==> src/rtl/color_pkg.sv <==
// Shared encodings for the Color FSM and its initiator-side driver.
// Status/command codes, driver state enum and the colour-to-status mapping.
package color_pkg;

    localparam logic [1:0] STATUS_BLUE = 2'h1;
    localparam logic [1:0] STATUS_RED  = 2'h2;

    localparam logic [1:0] CMD_HOLD    = 2'h0;
    localparam logic [1:0] CMD_TOGGLE  = 2'h1;

    typedef enum logic [2:0] {
        ST_IDLE  = 3'd0,
        ST_CHECK = 3'd1,
        ST_PULSE = 3'd2,
        ST_WAIT  = 3'd3,
        ST_RESP  = 3'd4
    } drv_state_e;

    function automatic logic [1:0] color_to_status(input logic color);
        return color ? STATUS_RED : STATUS_BLUE;
    endfunction

    function automatic logic status_is_valid(input logic [1:0] status);
        return (status == STATUS_BLUE) || (status == STATUS_RED);
    endfunction

endpackage

==> src/rtl/color_fsm_driver_if.sv <==
// Request/response channel between the system sequencer and the colour driver.
// master = sequencer side, slave = driver side.
interface color_fsm_driver_if;

    logic req_valid;
    logic req_ready;
    logic req_color;
    logic resp_valid;
    logic resp_ready;
    logic resp_err;

    modport master (
        output req_valid,
        output req_color,
        output resp_ready,
        input  req_ready,
        input  resp_valid,
        input  resp_err
    );

    modport slave (
        input  req_valid,
        input  req_color,
        input  resp_ready,
        output req_ready,
        output resp_valid,
        output resp_err
    );

endinterface

==> src/rtl/color_wait_timer.sv <==
// Load/count-down timer; expired is high during the last of the `value` cycles after load.
// Latency: load takes effect on the next edge; no backpressure.
module color_wait_timer #(
    parameter int TIMEOUT = 4,
    parameter int W       = $clog2(TIMEOUT + 1)
) (
    input  logic         clk,
    input  logic         rst_n,
    input  logic         load,
    input  logic [W-1:0] value,
    output logic         expired
);

    logic [W-1:0] cnt_q;
    logic [W-1:0] cnt_d;

    always_comb begin
        cnt_d = cnt_q;
        if (load) begin
            cnt_d = value;
        end else if (cnt_q != '0) begin
            cnt_d = cnt_q - W'(1);
        end
    end

    always_ff @(posedge clk or negedge rst_n) begin
        if (!rst_n) begin
            cnt_q <= '0;
        end else begin
            cnt_q <= cnt_d;
        end
    end

    // Count==1 marks the final waiting cycle, so a load of N gives exactly N wait cycles.
    assign expired = (cnt_q == W'(1));

endmodule

==> src/rtl/color_fsm_driver.sv <==
// Drives the Color FSM to a requested colour, retrying toggles on timeout, and reports done/error.
// Latency 2 (at target) / 4 (one toggle); req_ready low and resp held until resp_ready.
module color_fsm_driver
    import color_pkg::*;
#(
    parameter int TIMEOUT   = 4,
    parameter int MAX_RETRY = 2
) (
    input  logic                clk,
    input  logic                rst_n,
    color_fsm_driver_if.slave   bus,
    output logic [1:0]          cmd,
    input  logic [1:0]          status,
    output logic [7:0]          toggle_cnt
);

    localparam int TW = $clog2(TIMEOUT + 1);
    localparam int RW = (MAX_RETRY > 0) ? $clog2(MAX_RETRY + 1) : 1;

    drv_state_e    state_q;
    drv_state_e    state_d;
    logic [1:0]    target_q;
    logic [1:0]    target_d;
    logic [RW-1:0] retry_q;
    logic [RW-1:0] retry_d;
    logic [1:0]    cmd_q;
    logic [1:0]    cmd_d;
    logic          resp_valid_q;
    logic          resp_valid_d;
    logic          resp_err_q;
    logic          resp_err_d;
    logic [7:0]    toggle_cnt_q;
    logic [7:0]    toggle_cnt_d;

    logic          timer_load;
    logic          timer_expired;
    logic          status_match;

    assign status_match = (status == target_q);

    color_wait_timer #(
        .TIMEOUT (TIMEOUT),
        .W       (TW)
    ) u_wait_timer (
        .clk     (clk),
        .rst_n   (rst_n),
        .load    (timer_load),
        .value   (TW'(TIMEOUT)),
        .expired (timer_expired)
    );

    always_comb begin
        state_d      = state_q;
        target_d     = target_q;
        retry_d      = retry_q;
        resp_err_d   = resp_err_q;
        toggle_cnt_d = toggle_cnt_q;
        timer_load   = 1'b0;

        case (state_q)
            ST_IDLE: begin
                if (bus.req_valid) begin
                    target_d = color_to_status(bus.req_color);
                    retry_d  = '0;
                    state_d  = ST_CHECK;
                end
            end
            ST_CHECK: begin
                if (status_match) begin
                    resp_err_d = 1'b0;
                    state_d    = ST_RESP;
                end else if (!status_is_valid(status)) begin
                    resp_err_d = 1'b1;
                    state_d    = ST_RESP;
                end else begin
                    state_d    = ST_PULSE;
                end
            end
            ST_PULSE: begin
                timer_load = 1'b1;
                if (toggle_cnt_q != 8'hFF) begin
                    toggle_cnt_d = toggle_cnt_q + 8'd1;
                end
                state_d = ST_WAIT;
            end
            ST_WAIT: begin
                // A match seen in the expiry cycle still counts as success.
                if (status_match) begin
                    resp_err_d = 1'b0;
                    state_d    = ST_RESP;
                end else if (timer_expired) begin
                    if (retry_q < RW'(MAX_RETRY)) begin
                        retry_d = retry_q + RW'(1);
                        state_d = ST_PULSE;
                    end else begin
                        resp_err_d = 1'b1;
                        state_d    = ST_RESP;
                    end
                end
            end
            ST_RESP: begin
                if (bus.resp_ready) begin
                    state_d = ST_IDLE;
                end
            end
            default: begin
                state_d = ST_IDLE;
            end
        endcase

        // Registered outputs follow the next state so they line up with it.
        cmd_d        = (state_d == ST_PULSE) ? CMD_TOGGLE : CMD_HOLD;
        resp_valid_d = (state_d == ST_RESP);
    end

    always_ff @(posedge clk or negedge rst_n) begin
        if (!rst_n) begin
            state_q      <= ST_IDLE;
            target_q     <= STATUS_BLUE;
            retry_q      <= '0;
            cmd_q        <= CMD_HOLD;
            resp_valid_q <= 1'b0;
            resp_err_q   <= 1'b0;
            toggle_cnt_q <= 8'h00;
        end else begin
            state_q      <= state_d;
            target_q     <= target_d;
            retry_q      <= retry_d;
            cmd_q        <= cmd_d;
            resp_valid_q <= resp_valid_d;
            resp_err_q   <= resp_err_d;
            toggle_cnt_q <= toggle_cnt_d;
        end
    end

    assign bus.req_ready  = (state_q == ST_IDLE);
    assign bus.resp_valid = resp_valid_q;
    assign bus.resp_err   = resp_err_q;
    assign cmd            = cmd_q;
    assign toggle_cnt     = toggle_cnt_q;

    a_cmd_legal: assert property (@(posedge clk) disable iff (!rst_n)
        (cmd_q == CMD_HOLD) || (cmd_q == CMD_TOGGLE));

    a_resp_held: assert property (@(posedge clk) disable iff (!rst_n)
        (resp_valid_q && !bus.resp_ready) |=> (resp_valid_q && $stable(resp_err_q)));

endmodule

==> src/flat_wrapper.sv <==
// flat-port wrapper written by rule: the top's interface ports become plain ports
module color_fsm_driver_flat import color_pkg::*;
#(
    parameter int TIMEOUT   = 4,
    parameter int MAX_RETRY = 2
)
  (clk, rst_n, cmd, status, toggle_cnt, bus_req_valid, bus_req_color, bus_resp_ready, bus_req_ready, bus_resp_valid, bus_resp_err);
  color_fsm_driver_if bus_i ();
  input  logic clk;
  input  logic rst_n;
  output logic [1:0] cmd;
  input  logic [1:0] status;
  output logic [7:0] toggle_cnt;
  input wire logic [$bits(bus_i.req_valid)-1:0] bus_req_valid;
  input wire logic [$bits(bus_i.req_color)-1:0] bus_req_color;
  input wire logic [$bits(bus_i.resp_ready)-1:0] bus_resp_ready;
  output wire logic [$bits(bus_i.req_ready)-1:0] bus_req_ready;
  output wire logic [$bits(bus_i.resp_valid)-1:0] bus_resp_valid;
  output wire logic [$bits(bus_i.resp_err)-1:0] bus_resp_err;
  assign bus_i.req_valid = bus_req_valid;
  assign bus_i.req_color = bus_req_color;
  assign bus_i.resp_ready = bus_resp_ready;
  assign bus_req_ready = bus_i.req_ready;
  assign bus_resp_valid = bus_i.resp_valid;
  assign bus_resp_err = bus_i.resp_err;
  color_fsm_driver #(.TIMEOUT(TIMEOUT), .MAX_RETRY(MAX_RETRY)) u_core (.clk(clk), .rst_n(rst_n), .bus(bus_i), .cmd(cmd), .status(status), .toggle_cnt(toggle_cnt));
endmodule
==> config.mk <==
export PLATFORM = ihp-sg13g2
export DESIGN_NAME = color_fsm_driver_flat
export DESIGN_NICKNAME = d
export VERILOG_FILES = /design/src/rtl/color_pkg.sv /design/src/rtl/color_fsm_driver_if.sv /design/src/rtl/color_wait_timer.sv /design/src/rtl/color_fsm_driver.sv /design/src/flat_wrapper.sv
export SDC_FILE = /design/constraint.sdc
export NUM_CORES = 1
export LEC_CHECK = 0
export ABC_AREA = 1
export BUFFER_PORTS_ARGS = -buffer_cell sg13g2_buf_2
export CAP_MARGIN = 20
export CORE_MARGIN = 20
export CORE_UTILIZATION = 30
export CTS_BUF_LIST = sg13g2_buf_4 sg13g2_buf_8 sg13g2_buf_16
export DETAILED_ROUTE_END_ITERATION = 12
export GPL_ROUTABILITY_DRIVEN = 0
export SKIP_CTS_REPAIR_TIMING = 1
export SYNTH_ARGS = -nofsm -noshare
export SYNTH_HDL_FRONTEND = slang
export SYNTH_SLANG_ARGS = --single-unit
==> constraint.sdc <==
create_clock -name clk -period 1.3 [get_ports clk]
set_clock_uncertainty 0.05 [all_clocks]
set_input_delay 0.065 -clock clk [delete_from_list [all_inputs] [get_ports clk]]
set_output_delay 0.065 -clock clk [all_outputs]
set_load 0.02 [all_outputs]
==> ihp-sg13g2_excerpts/config.mk <==
# Excerpt of ihp-sg13g2/config.mk
# The design's config.mk overrides what is set with ?=.
export DONT_USE_CELLS += \
sg13g2_lgcp_1 \
sg13g2_sighold \
sg13g2_slgcp_1 \
sg13g2_dfrbp_2
export IO_PLACER_V ?= Metal2
export IO_PLACER_H ?= Metal3
export CORE_MARGIN ?= 17.5
export PLACE_DENSITY ?= 0.65
export MIN_ROUTING_LAYER    ?= Metal2
export MAX_ROUTING_LAYER    ?= Metal5
==> ihp-sg13g2_excerpts/tech.lef <==
# Excerpt of ihp-sg13g2/lef/sg13g2_tech.lef
LAYER Metal1
  TYPE ROUTING ;
  DIRECTION HORIZONTAL ;
  PITCH 0.42 ;
  WIDTH 0.16 ;
END Metal1
LAYER Metal2
  TYPE ROUTING ;
  DIRECTION VERTICAL ;
  PITCH 0.48 ;
  WIDTH 0.20 ;
END Metal2
LAYER Metal3
  TYPE ROUTING ;
  DIRECTION HORIZONTAL ;
  PITCH 0.42 ;
  WIDTH 0.20 ;
END Metal3
LAYER Metal4
  TYPE ROUTING ;
  DIRECTION VERTICAL ;
  PITCH 0.48 ;
  WIDTH 0.20 ;
END Metal4
LAYER Metal5
  TYPE ROUTING ;
  DIRECTION HORIZONTAL ;
  PITCH 0.42 ;
  WIDTH 0.20 ;
END Metal5
# Excerpt of ihp-sg13g2/lef/sg13g2_stdcell.lef
SITE CoreSite
  CLASS CORE ;
  SIZE 0.48 BY 3.78 ;
END CoreSite
==> ihp-sg13g2_excerpts/setRC.tcl <==
# Excerpt of ihp-sg13g2/setRC.tcl
# kohm/um and pF/um, for estimates until the routed wires are extracted.
set_layer_rc -layer Metal2 -resistance 2.53519E-03 -capacitance 1.69121E-04
set_layer_rc -layer Metal3 -resistance 1.54329E-03 -capacitance 1.82832E-04
set_layer_rc -layer Metal4 -resistance 6.31424E-04 -capacitance 1.66454E-04
set_layer_rc -layer Metal5 -resistance 6.84051E-04 -capacitance 8.57431E-05
set_wire_rc -signal -resistance 2.07259E-03 -capacitance 1.73072E-04
set_wire_rc -clock -resistance 2.48603E-03 -capacitance 1.44812E-04
==> ihp-sg13g2_excerpts/cells.lib <==
/* An excerpt, not the whole library; the values are those that the flow read. It holds, for a
   selection of cell families, the type with the most instances after synthesis (run 1). It also
   covers part of the worst setup path after layout (run 1). Delay tables are given for some arcs of
   that path, cut to the rows and columns near its slews and loads. Other cells, attributes and
   tables are omitted. */
/* ihp-sg13g2/lib/sg13g2_stdcell_typ_1p20V_25C.lib */
library (sg13g2_stdcell_typ_1p20V_25C) {
  delay_model : table_lookup;
  capacitive_load_unit (1,pf);
  leakage_power_unit : "1pW";
  time_unit : "1ns";
  voltage_unit : "1V";
  nom_temperature : 25;
  nom_voltage : 1.2;
  operating_conditions (sg13g2_stdcell_typ_1p20V_25C) {
    process : 1;
    temperature : 25;
    voltage : 1.2;
  }
  lu_table_template (TIMING_DELAY_7x7ds1) {
    variable_1 : input_net_transition;
    variable_2 : total_output_net_capacitance;
  }
  cell (sg13g2_buf_1) {
    area : 7.2576;
    pin (X) {
      direction : "output";
      function : "A";
      timing () {
        related_pin : "A";
        timing_sense : positive_unate;
        timing_type : combinational;
        cell_fall (TIMING_DELAY_7x7ds1) {
          index_1 ("0.0966, 0.174, 0.3294, 0.6408");
          index_2 ("0.001, 0.0234, 0.039");
          values ( \
            "0.0854813, 0.142136, 0.177085", \
            "0.105421, 0.163464, 0.198522", \
            "0.132725, 0.194589, 0.229552", \
            "0.16867, 0.237272, 0.27227" \
          );
        }
      }
    }
    pin (A) {
      direction : "input";
      capacitance : 0.00226339;
    }
  }
  cell (sg13g2_dfrbpq_1) {
    area : 48.9888;
    cell_leakage_power : 510.516;
    pin (Q) {
      direction : "output";
      function : "IQ";
      timing () {
        related_pin : "CLK";
        timing_sense : non_unate;
        timing_type : rising_edge;
        cell_rise (TIMING_DELAY_7x7ds1) {
          index_1 ("0.0186, 0.0966");
          index_2 ("0.0234, 0.039, 0.0648");
          values ( \
            "0.221556, 0.264872, 0.336742", \
            "0.259702, 0.303134, 0.374646" \
          );
        }
      }
    }
    pin (CLK) {
      direction : "input";
      capacitance : 0.00276968;
    }
    pin (D) {
      direction : "input";
      capacitance : 0.00141962;
    }
    pin (RESET_B) {
      direction : "input";
      capacitance : 0.00508666;
    }
    ff (IQ,IQN) {
      clear : "RESET_B'";
      clocked_on : "CLK";
      next_state : "D";
    }
  }
  cell (sg13g2_inv_1) {
    area : 5.4432;
    cell_leakage_power : 63.0032;
    pin (Y) {
      direction : "output";
      function : "!(A)";
    }
    pin (A) {
      direction : "input";
      capacitance : 0.00286745;
    }
  }
  cell (sg13g2_nand2_1) {
    area : 7.2576;
    cell_leakage_power : 81.2456;
    pin (Y) {
      direction : "output";
      function : "!(A*B)";
    }
    pin (A) {
      direction : "input";
      capacitance : 0.00288593;
    }
    pin (B) {
      direction : "input";
      capacitance : 0.00297812;
    }
  }
  cell (sg13g2_nand3_1) {
    area : 9.072;
    pin (Y) {
      direction : "output";
      function : "!(A*B*C)";
      timing () {
        related_pin : "A";
        timing_sense : negative_unate;
        timing_type : combinational;
        cell_rise (TIMING_DELAY_7x7ds1) {
          index_1 ("0.0186, 0.0966");
          index_2 ("0.001, 0.0234");
          values ( \
            "0.0256186, 0.0893872", \
            "0.0492942, 0.132368" \
          );
        }
      }
    }
    pin (A) {
      direction : "input";
      capacitance : 0.00287977;
    }
    pin (B) {
      direction : "input";
      capacitance : 0.00300949;
    }
    pin (C) {
      direction : "input";
      capacitance : 0.00297917;
    }
  }
  cell (sg13g2_nor3_2) {
    area : 16.3296;
    pin (Y) {
      direction : "output";
      function : "!(A+B+C)";
      timing () {
        related_pin : "C";
        timing_sense : negative_unate;
        timing_type : combinational;
        cell_rise (TIMING_DELAY_7x7ds1) {
          index_1 ("0.0186, 0.0966, 0.174");
          index_2 ("0.001, 0.0468, 0.078");
          values ( \
            "0.0462979, 0.253526, 0.390759", \
            "0.0695274, 0.282839, 0.420789", \
            "0.0837911, 0.313448, 0.451341" \
          );
        }
      }
    }
    pin (A) {
      direction : "input";
      capacitance : 0.00575969;
    }
    pin (B) {
      direction : "input";
      capacitance : 0.0057518;
    }
    pin (C) {
      direction : "input";
      capacitance : 0.00557185;
    }
  }
  cell (sg13g2_o21ai_1) {
    area : 9.072;
    cell_leakage_power : 126.64;
    pin (Y) {
      direction : "output";
      function : "!((A1+A2)*B1)";
    }
    pin (A1) {
      direction : "input";
      capacitance : 0.00337155;
    }
    pin (A2) {
      direction : "input";
      capacitance : 0.0033406;
    }
    pin (B1) {
      direction : "input";
      capacitance : 0.00320963;
    }
  }
}
# [Cells and area after synthesis (run 1), for the excerpt's cell types]
[synth_cell_usage] lib_cell="nand2_1" n=35 total_area_um2=254.0
[synth_cell_usage] lib_cell="dfrbpq_1" n=20 total_area_um2=979.8
[synth_cell_usage] lib_cell="inv_1" n=19 total_area_um2=103.4
[synth_cell_usage] lib_cell="nand3_1" n=15 total_area_um2=136.1
[synth_cell_usage] lib_cell="o21ai_1" n=7 total_area_um2=63.5
[synth_cell_usage] lib_cell="nor3_2" n=2 total_area_um2=32.7
[synth_cell_usage] lib_cell="buf_1" n=1 total_area_um2=7.3
[synth_cell_usage] lib_cell="other types (11)" n=29 total_area_um2=290.3
[synth_cell_usage] lib_cell="all cells" n=128 total_area_um2=1867.0

# [Slew, load and delay along the final worst setup path (run 1)]
# Extracted parasitics: loads include the wires, and delays are computed at the effective capacitance, not at the whole load.
[layout_launch] path_type="register -> register" launch_clk_at_ns=0.1820
[layout_arcs] lib_cell="dfrbpq_1" pins="CLK -> Q" edges="rise -> rise" input_wire_delay_ns=0.0000 in_slew_ns=0.0401 output_load_pF=0.0244 arc_delay_ns=0.2347
[layout_arcs] lib_cell="nand2_2" pins="A -> Y" edges="rise -> fall" input_wire_delay_ns=0.0002 in_slew_ns=0.1049 output_load_pF=0.0170 arc_delay_ns=0.0931
[layout_arcs] lib_cell="nor3_2" pins="C -> Y" edges="fall -> rise" input_wire_delay_ns=0.0002 in_slew_ns=0.0731 output_load_pF=0.0067 arc_delay_ns=0.0887
[layout_arcs] lib_cell="nand4_1" pins="A -> Y" edges="rise -> fall" input_wire_delay_ns=0.0000 in_slew_ns=0.0841 output_load_pF=0.0178 arc_delay_ns=0.2181
[layout_arcs] lib_cell="buf_1" pins="A -> X" edges="fall -> fall" input_wire_delay_ns=0.0000 in_slew_ns=0.2320 output_load_pF=0.0154 arc_delay_ns=0.1538
[layout_arcs] lib_cell="nand3_1" pins="A -> Y" edges="fall -> rise" input_wire_delay_ns=0.0002 in_slew_ns=0.0607 output_load_pF=0.0063 arc_delay_ns=0.0560
[layout_arcs] lib_cell="nand2_1" pins="B -> Y" edges="rise -> fall" input_wire_delay_ns=0.0001 in_slew_ns=0.0508 output_load_pF=0.0020 arc_delay_ns=0.0497
[layout_path_end] arrival_time_ns=1.0768 t_required_ns=1.3216 setup_slack_ns=0.2448

==> results of run 1 <==
## metrics by stage
stage | setup WS [ns] | instances
6_report | 0.245 | 156
5_1_grt | 0.160 | 156
4_1_cts | 0.236 | 156
3_5_place_dp | 0.249 | 151
3_3_place_gp | 0.300 | 151
2_1_floorplan | 0.137 | 128
## per-layer routing
layer,track usage (%),part of all wire (%),vias to the layer above
Metal5,0,0,-
Metal4,0,0.92,0
Metal2,8.04,56,371
Metal1,-,-,483
Metal3,4.77,43,7
## cell families after synthesis
| logic type | share of synthesized area, % |
|---|---|
| compound gates | 4.86 |
| xor+xnor | 4.66 |
| buf+inv | 5.93 |
| flops | 52.5 |
| other cells | 0.389 |
| simple gates | 31.7 |
## final cells by class
| cell class | instances | area (um2) |
|---|---|---|
| clock buffer | 5 | 72.6 |
| fill | 381 | 3810 |
| inverter | 19 | 103 |
| multi-input combinational | 87 | 769 |
| sequential | 20 | 980 |
| tie | 1 | 7.26 |
| timing repair buffer | 24 | 207 |
## flip-flops by register name, summed over array words and instances (netlist names)
| register | cells |
|---|---|
| u_core.target_q | 2 |
| u_core.retry_q | 2 |
| u_core.u_wait_timer.cnt_q | 3 |
| u_core.bus.resp_valid | 1 |
| u_core.state_q | 2 |
| u_core.toggle_cnt | 8 |
| u_core.cmd | 1 |
| u_core.bus.resp_err | 1 |
## worst min path at each step
stage,startpoint,endpoint,depth (start not counted)
after floorplan,rst_n,u_core.bus.resp_err,0
after global placement,bus_req_color,u_core.target_q[0],3
after detailed placement,bus_req_color,u_core.target_q[0],3
after CTS,bus_req_color,u_core.target_q[0],3
after global routing,bus_req_color,u_core.target_q[0],3
final,bus_req_color,u_core.target_q[0],3
## power groups by stage
stage	clock [mW]	sequential [mW]	combinational [mW]
after floorplan	0	1.24	0.323
after global placement	0	1.21	0.532
after detailed placement	0	1.22	0.539
after CTS	0.279	1.21	0.542
after global routing	0.301	1.22	0.597
final	0.270	1.20	0.532
## cell usage after synthesis (2+ instances only)
library cell  instances  share of area, %
xor2_1                4               3.1
xnor2_1               2               1.6
nand2_2               2               1.2
nand3_1              15               7.3
o21ai_1               7               3.4
nor3_2                2               1.7
a21oi_1               3               1.5
nand4_1               2               1.2
nor2_1                7               2.7
nor3_1                5               2.4
inv_1                19               5.5
dfrbpq_1             20                52
nand2_1              35                14
## critical path: cells and delay by family, from the launching register on
family / cells / cell delay [ns]
buf+inv: 1 / 0.15
simple gates: 5 / 0.51
flops: 1 / 0.23
==> metrics.cfg, run 1 <==
[drt]
detail_route.vias_per_cell = 5.52
vias = 861
dr_wl_metal4_um = 28
ant_nets = 0
wl_per_cell_um = 19.6
route.metal3.wl_um = 1320
wl_metal2_um = 1710
finalWirelength_um = 3060
dr.pass1.iters = 4
drc = 0
drtIter0Drc = 39

[yosys]
synth_cells = 128
ys_ff_latch = 20
netlist_area_mm2 = 0.00187
syn_area_per_cell_um2 = 14.6
syn_nets = 135
yosysUniqueCellTypes = 18
ys_seq_area_share_pct = 52.5
ys.flop_type = dfrbpq_1
yosys_warnings = 1

[finish]
finalInstanceArea_mm2 = 0.00214
drive_above_1_share_pct = 17.3
nets = 165
final_common_cell = nand2_1
final_util_pct = 35.9
final_cell_mix = nand2_1, dfrbpq_1, inv_1
n_antenna_cell = 0
areaGrowthSynthToFinish_pct = 14.6

[critical_path]
slowest_delay_ns = 0.23
regToRegEndpoint = u_core.toggle_cnt[1]
cp-start-kind = flop
critical_path.cell_chain = nand2_2 -> nor3_2 -> nand4_1 -> buf_1 -> nand3_1 -> nand2_1
cp_max_fo = 5
critPathLaunch = u_core.toggle_cnt[0]
worstPathRequired_ns = 1.32
rr_worst_depth = 6
crit_path_end = u_core.toggle_cnt[1]
crit_type = flop to flop
cp_slowest_cell = dfrbpq_1
arrival_ns = 1.08
r2r_start = u_core.toggle_cnt[0]
rrSetupSlack_ns = 0.24
cp-end-kind = flop

[global_routing]
grt_max_degree = 9
gr-usage-all-layers_pct = 3.09
grt_antenna_before_repair = 0
grt_pass1_wl_um = 4890
grt_pass1_vias = 843
overflow = 0

[cts]
h-tree-depth = 2
cts_buffer_depth = 2
clk_pin_slew_worst_paths_ns = 0.04
clock_sinks = 20
cts_root_buf = buf_4
numCtsBuffers = 5
clk_latency_ns = 0.18
tritoncts = built

[power]
p_leak_nw = 249
power_switching_share_pct = 27.5
clkPwrFrac_pct = 13.5
seq_power_share_pct = 60.0
switchingPower_uw = 552
internal_power_mw = 1.45
peakVddDrop_mv = 4.78
p_comb_share_pct = 26.5
p_total_mw = 2.01
cellPowerDensity_mw_per_mm2 = 938

[sta]
fin_hold_ws_ns = 0.0112
timing.fmax_ghz = 0.948
finalHoldViolations = 0
relSlewSlack_pct = 90.7
drv_fanout = 0
tns_ns = 0
rsz0062_at_grt = false
fin_crit_sh_pct = 81.2
setup_viol = 0
slew_violations = 0
tightest_slew_ns = 0.232
period_needed_ns = 1.06

[floorplan]
coreArea_mm2 = 0.00595
die_x_um = 119
taps = 0
ios = 20
fp.dieH_um = 119
start_util_pct = 31.4
rows = 20
die_area_mm2 = 0.0141

[placement]
postPlaceCellArea_mm2 = 0.00207
port_buffers = 18
dp_hpwl_um = 2530

[outcome]
status = finished clean

[worst_hold_path]
hp-class = input port to flop

[run]
maxCapViolations = 0

Power figures use the tool's default switching activity.
==> run 2, diff against run 1 <==
==> constraint.sdc (replaced) <==
create_clock -name clk -period 1 [get_ports clk]
set_clock_uncertainty 0.05 [all_clocks]
set_input_delay 0.05 -clock clk [delete_from_list [all_inputs] [get_ports clk]]
set_output_delay 0.05 -clock clk [all_outputs]
set_load 0.02 [all_outputs]
==> run 2 against run 1 <==
Effect of this change: the flow now finishes with violations (setup timing); combinational power up 65%; core utilization grew 4.4 points; global-route usage up 0.40 points.
==> metrics.cfg, run 2 (synthesis gave the netlist of run 1 again) <==
[sta]
relSlewSlack_pct = 92.5  ; +1.8 points
period_needed_ns = 1.00  ; -0.0522 ns
drv_fanout = 0  ; unchanged
timing.fmax_ghz = 0.997  ; +5.2%
rsz0062_at_grt = true
finalHoldViolations = 0  ; unchanged
fin_crit_sh_pct = 100  ; +19 points
slew_violations = 0  ; unchanged
tightest_slew_ns = 0.187  ; -0.0449 ns
worst_slack_ns = -0.00306  ; -0.248 ns
setup_viol = 1  ; +1

[drt]
drc = 0  ; unchanged
dr_wl_metal4_um = 139  ; +400%
finalWirelength_um = 3620  ; +19%
wl_per_cell_um = 20.2  ; +3.3%
drtIter0Drc = 54  ; +38%
vias = 984  ; +14%
dr.pass1.iters = 4  ; unchanged
ant_nets = 0  ; unchanged
route.metal3.wl_um = 1560  ; +18%
detail_route.vias_per_cell = 5.50  ; -0.40%
wl_metal2_um = 1930  ; +13%

[finish]
drive_above_1_share_pct = 28.5  ; +11 points
largest_reg_flops = 8  ; unchanged
n_antenna_cell = 0  ; unchanged
stdcell_count = 179  ; +15%
areaGrowthSynthToFinish_pct = 28.7
final_common_cell = nand2_1
final_cell_mix = nand2_1, buf_1, buf_2
finalInstanceArea_mm2 = 0.00240  ; +12%
nets = 185  ; +12%

[cts]
clk_latency_ns = 0.19  ; about the same
cts_buffer_depth = 2  ; unchanged
clk_pin_slew_worst_paths_ns = 0.04  ; about the same
cts_root_buf = buf_4
tritoncts = built
clock_sinks = 20  ; unchanged
h-tree-depth = 2  ; unchanged
numCtsBuffers = 5  ; unchanged

[global_routing]
overflow = 0  ; unchanged
gr-usage-all-layers_pct = 3.49  ; +0.40 points
grt_antenna_before_repair = 0  ; unchanged
grt_max_degree = 9  ; unchanged
grt_pass1_vias = 911  ; +8.1%
grt_pass1_wl_um = 5310  ; +8.7%

[floorplan]
ios = 20  ; unchanged
rows = 20  ; unchanged
coreArea_mm2 = 0.00595  ; unchanged
fp.dieH_um = 119  ; unchanged
die_area_mm2 = 0.0141  ; unchanged
taps = 0  ; unchanged
start_util_pct = 31.4  ; unchanged
die_x_um = 119  ; unchanged

[critical_path]
regToRegEndpoint = u_core.toggle_cnt[4]
rr_worst_depth = 7  ; +1
crit_type = flop to flop
cp_max_fo = 5  ; unchanged
arrival_ns = 1.03  ; -0.05 ns
crit_path_end = u_core.toggle_cnt[4]
cp-end-kind = flop
cp-start-kind = flop
r2r_start = u_core.toggle_cnt[1]
worstPathRequired_ns = 1.03  ; -0.29 ns
critPathLaunch = u_core.toggle_cnt[1]
rrSetupSlack_ns = -0.003  ; -0.25 ns

[power]
cellPowerDensity_mw_per_mm2 = 1180  ; +26%
p_total_mw = 2.83  ; +41%
peakVddDrop_mv = 11.0  ; +130%
p_leak_nw = 230  ; -7.6%

[placement]
port_buffers = 18  ; unchanged
postPlaceCellArea_mm2 = 0.00210  ; +1.4%
post-place-cells = 154  ; +2.0%
dp_hpwl_um = 2680  ; +5.6%

[worst_hold_path]
hp-class = input port to async pin

[run]
maxCapViolations = 0  ; unchanged

[outcome]
violations = setup timing
status = finished, violations left

[run 2: how the worst min path moves through the flow]
stage / start / cells past startpoint / endpoint
finish: rst_n / 1 / u_core.toggle_cnt[4]
global route: rst_n / 1 / u_core.toggle_cnt[4]
CTS: bus_req_color / 3 / u_core.target_q[0]
detailed placement: bus_req_color / 3 / u_core.target_q[0]
global placement: bus_req_color / 3 / u_core.target_q[0]
floorplan: rst_n / 0 / u_core.bus.resp_err
[run 2: cell type report]
| class | count | area (um2) |
|---|---|---|
| flip-flops and latches | 20 | 991 |
| inverters | 19 | 111 |
| tie cells | 1 | 7.26 |
| multi-input cells | 87 | 816 |
| fillers | 388 | 3550 |
| clock inverters | 3 | 16.3 |
| clock buffers | 5 | 72.6 |
| repair buffers | 44 | 388 |
[run 2: stage by stage]
step / hold WS (ns) / TNS, ns / setup WS [ns] / util [%]
6_report: 0.0384 / -0.00306 / -0.00306 / 40.4
5_1_grt: 0.0359 / -0.365 / -0.0728 / 40.4
4_1_cts: -0.0133 / -0.329 / -0.0575 / 36.7
3_5_place_dp: 0.190 / -0.212 / -0.0367 / 35.2
3_3_place_gp: 0.186 / 0 / 0.0412 / 35.2
2_1_floorplan: 0.0970 / -0.986 / -0.137 / -
[run 2: worst max-delay path: stages (launching register included)]
cell	delay, ns
dfrbpq_2	0.21
nand2_2	0.07
nor3_2	0.11
buf_2	0.12
buf_1	0.08
xor2_1	0.10
nand3_1	0.09
nand2_1	0.05
[run 2: where the power goes]
part | total (mW) | switching (mW) | internal, mW
combinational | 0.880 | 0.512 | 0.368
sequential | 1.57 | 0.122 | 1.45
clock | 0.379 | 0.186 | 0.193
total | 2.83 | 0.819 | 2.01
[run 2: per-layer routing]
metal / global-route usage, % / share of wire (%) / up-vias
Metal4: 0 / 3.8 / 0
Metal3: 5.63 / 43 / 31
Metal1: - / - / 524
Metal2: 8.72 / 53 / 429
Metal5: 0 / 0 / -
==> run 3, diff against run 2 <==
--- a/config.mk
+++ b/config.mk
@@ -13,6 +13,7 @@
 export CTS_BUF_LIST = sg13g2_buf_4 sg13g2_buf_8 sg13g2_buf_16
 export DETAILED_ROUTE_END_ITERATION = 12
 export GPL_ROUTABILITY_DRIVEN = 0
+export GPL_TIMING_DRIVEN = 0
 export SKIP_CTS_REPAIR_TIMING = 1
 export SYNTH_ARGS = -nofsm -noshare
 export SYNTH_HDL_FRONTEND = slang
==> run 3 against run 2 <==
Effect of this change: the flow still finishes with violations (setup timing); combinational power grew 6.1%; critical endpoint is now u_core.toggle_cnt[1]; largest cell class unchanged; total power grew 2.0%; highest routed layer unchanged; first-iteration DRC count shrank 1.9%; clock-buffer cell count is the same; non-clock buffer count grew 1; die area is the same; sequential power is essentially flat; worst hold slack lost 0.030 ns; register-to-register slack lost 0.06 ns; critical path type unchanged.
==> metrics.cfg, run 3 (synthesis gave the netlist of run 1 again) <==
[cts]
h-tree-depth = 2  ; unchanged
cts_buffer_depth = 2  ; unchanged
clk_latency_ns = 0.19  ; about the same
numCtsBuffers = 5  ; unchanged
clk_pin_slew_worst_paths_ns = 0.04  ; about the same
cts_root_buf = buf_4
clock_sinks = 20  ; unchanged
tritoncts = built

[power]
internal_power_mw = 2.07  ; +2.5%
power_switching_share_pct = 28.5  ; -0.39 points
cellPowerDensity_mw_per_mm2 = 1190  ; +0.61%
peakVddDrop_mv = 12.7  ; +16%
clkPwrFrac_pct = 13.1  ; -0.3 points
p_comb_share_pct = 32.3  ; +1.2 points
p_leak_nw = 228  ; -0.86%
switchingPower_uw = 824  ; +0.59%
seq_power_share_pct = 54.5  ; -1.1 points

[critical_path]
crit_type = flop to flop
cp-start-kind = flop
worstPathRequired_ns = 1.02  ; about the same
slowest_delay_ns = 0.20  ; about the same
cp.buffers_inverters = 3  ; +1
cp_max_fo = 5  ; unchanged
cp_slowest_cell = dfrbpq_2
cp_common_cell = buf_2
cp-end-kind = flop
critPathTopFamily = simple AND/OR/NAND/NOR gates
critical_path.cell_chain = inv_1 -> nor3_2 -> nand4_1 -> buf_2 -> buf_2 -> nand3_1 -> nand2_1
arrival_ns = 1.09  ; +0.06 ns

[sta]
tightest_slew_ns = 0.235  ; +0.0484 ns
relSlewSlack_pct = 90.6  ; -1.9 points
timing.fmax_ghz = 0.938  ; -5.9%
drv_fanout = 0  ; unchanged
fin_crit_sh_pct = 107  ; +6.3 points
rsz0062_at_grt = true
setup_viol = 7  ; +6
period_needed_ns = 1.07  ; +0.0629 ns
worst_slack_ns = -0.0659  ; -0.0629 ns
fin_hold_ws_ns = 0.00824  ; -0.0301 ns
finalHoldViolations = 0  ; unchanged
slew_violations = 0  ; unchanged

[finish]
final_cell_mix = nand2_1, buf_1, buf_2
n_antenna_cell = 0  ; unchanged
drive_above_1_share_pct = 29.4  ; +0.95 points
nets = 186  ; +0.54%
final_common_cell = nand2_1
largest_reg_flops = 8  ; unchanged
areaGrowthSynthToFinish_pct = 30.4

[floorplan]
die_area_mm2 = 0.0141  ; unchanged
rows = 20  ; unchanged
die_x_um = 119  ; unchanged
ios = 20  ; unchanged
start_util_pct = 31.4  ; unchanged
coreArea_mm2 = 0.00595  ; unchanged
fp.dieH_um = 119  ; unchanged
taps = 0  ; unchanged

[placement]
dp_hpwl_um = 2670  ; about the same
pre_cts_ws_ns = -0.341  ; -0.305 ns
port_buffers = 18  ; unchanged

[run]
maxCapViolations = 0  ; unchanged

[drt]
wl_per_cell_um = 20.4  ; +0.68%
finalWirelength_um = 3670  ; +1.2%
dr.pass1.iters = 4  ; unchanged
drtIter0Drc = 53  ; -1.9%
vias = 970  ; -1.4%
ant_nets = 0  ; unchanged
drc = 0  ; unchanged
detail_route.vias_per_cell = 5.39  ; -2.0%

[global_routing]
grt_pass1_wl_um = 5160  ; -3.0%
overflow = 0  ; unchanged
grt_pass1_vias = 862  ; -5.4%
grt_max_degree = 9  ; unchanged
grt_antenna_before_repair = 0  ; unchanged
gr-usage-all-layers_pct = 3.38  ; -0.11 points

[worst_hold_path]
hp-class = input port to flop

[outcome]
status = finished, violations left
violations = setup timing

[run 3: changes by cell type in the layout (fill, tap and decap cells not counted)]
cell,change
dfrbpq_1,-1
nor3_2,-1
buf_16,+1
nor3_1,+1
dfrbpq_2,+1
dlygate4sd3_1,-1
buf_2,+1
[run 3: layout make-up]
class	instances	area [um2]
clock buffer	5	72.6
multi-input combinational	87	809
sequential	20	992
inverter	19	111
clock inverter	3	16.3
tie	1	7.26
buffer	1	7.26
fill	396	3520
timing repair buffer	44	419
[run 3: final timing paths]
path                                           start              endpoint  slack, ns  cells after the start
max in group asynchronous                      rst_n    u_core.target_q[0]       0.45                      3
min in group asynchronous                      rst_n  u_core.toggle_cnt[5]       0.15                      2
worst min-delay path                   bus_req_color    u_core.target_q[0]      0.008                      3
worst max register to register  u_core.toggle_cnt[2]  u_core.toggle_cnt[1]      -0.07                      7
worst min register to register   u_core.bus.resp_err   u_core.bus.resp_err       0.25                      2
worst max-delay path            u_core.toggle_cnt[2]  u_core.toggle_cnt[1]      -0.07                      7
[run 3: metal layers]
layer | up-vias | track usage [%] | wire, um
Metal1 | 527 | - | -
Metal5 | - | 0 | 0
Metal3 | 19 | 5.86 | 1650
Metal2 | 424 | 7.90 | 1910
Metal4 | 0 | 0 | 105
[run 3: metrics by stage]
| step | instance area (um2) | utilization [%] | power, mW | instances | setup TNS, ns |
|---|---|---|---|---|---|
| 6_report | 2430 | 40.9 | 2.89 | 180 | -0.346 |
| 5_1_grt | 2430 | 40.9 | 3.05 | 180 | -0.834 |
| 4_1_cts | 2150 | 36.2 | 2.68 | 158 | -2.32 |
| 3_5_place_dp | 2060 | 34.7 | 2.30 | 150 | -2.20 |
| 3_3_place_gp | 2040 | 34.2 | 2.25 | 146 | -1.82 |
| 2_1_floorplan | 1870 | - | 2.05 | 128 | -0.986 |
[run 3: worst min-delay path: stages]
cell	delay, ns
buf_2	0.06
nand2_1	0.05
o21ai_1	0.05
[run 3: power by group through the flow]
stage | sequential [mW] | clock (mW) | combinational [mW]
finish | 1.58 | 0.380 | 0.934
global route | 1.59 | 0.419 | 1.04
CTS | 1.58 | 0.391 | 0.713
detailed placement | 1.59 | 0 | 0.710
global placement | 1.58 | 0 | 0.668
floorplan | 1.63 | 0 | 0.420
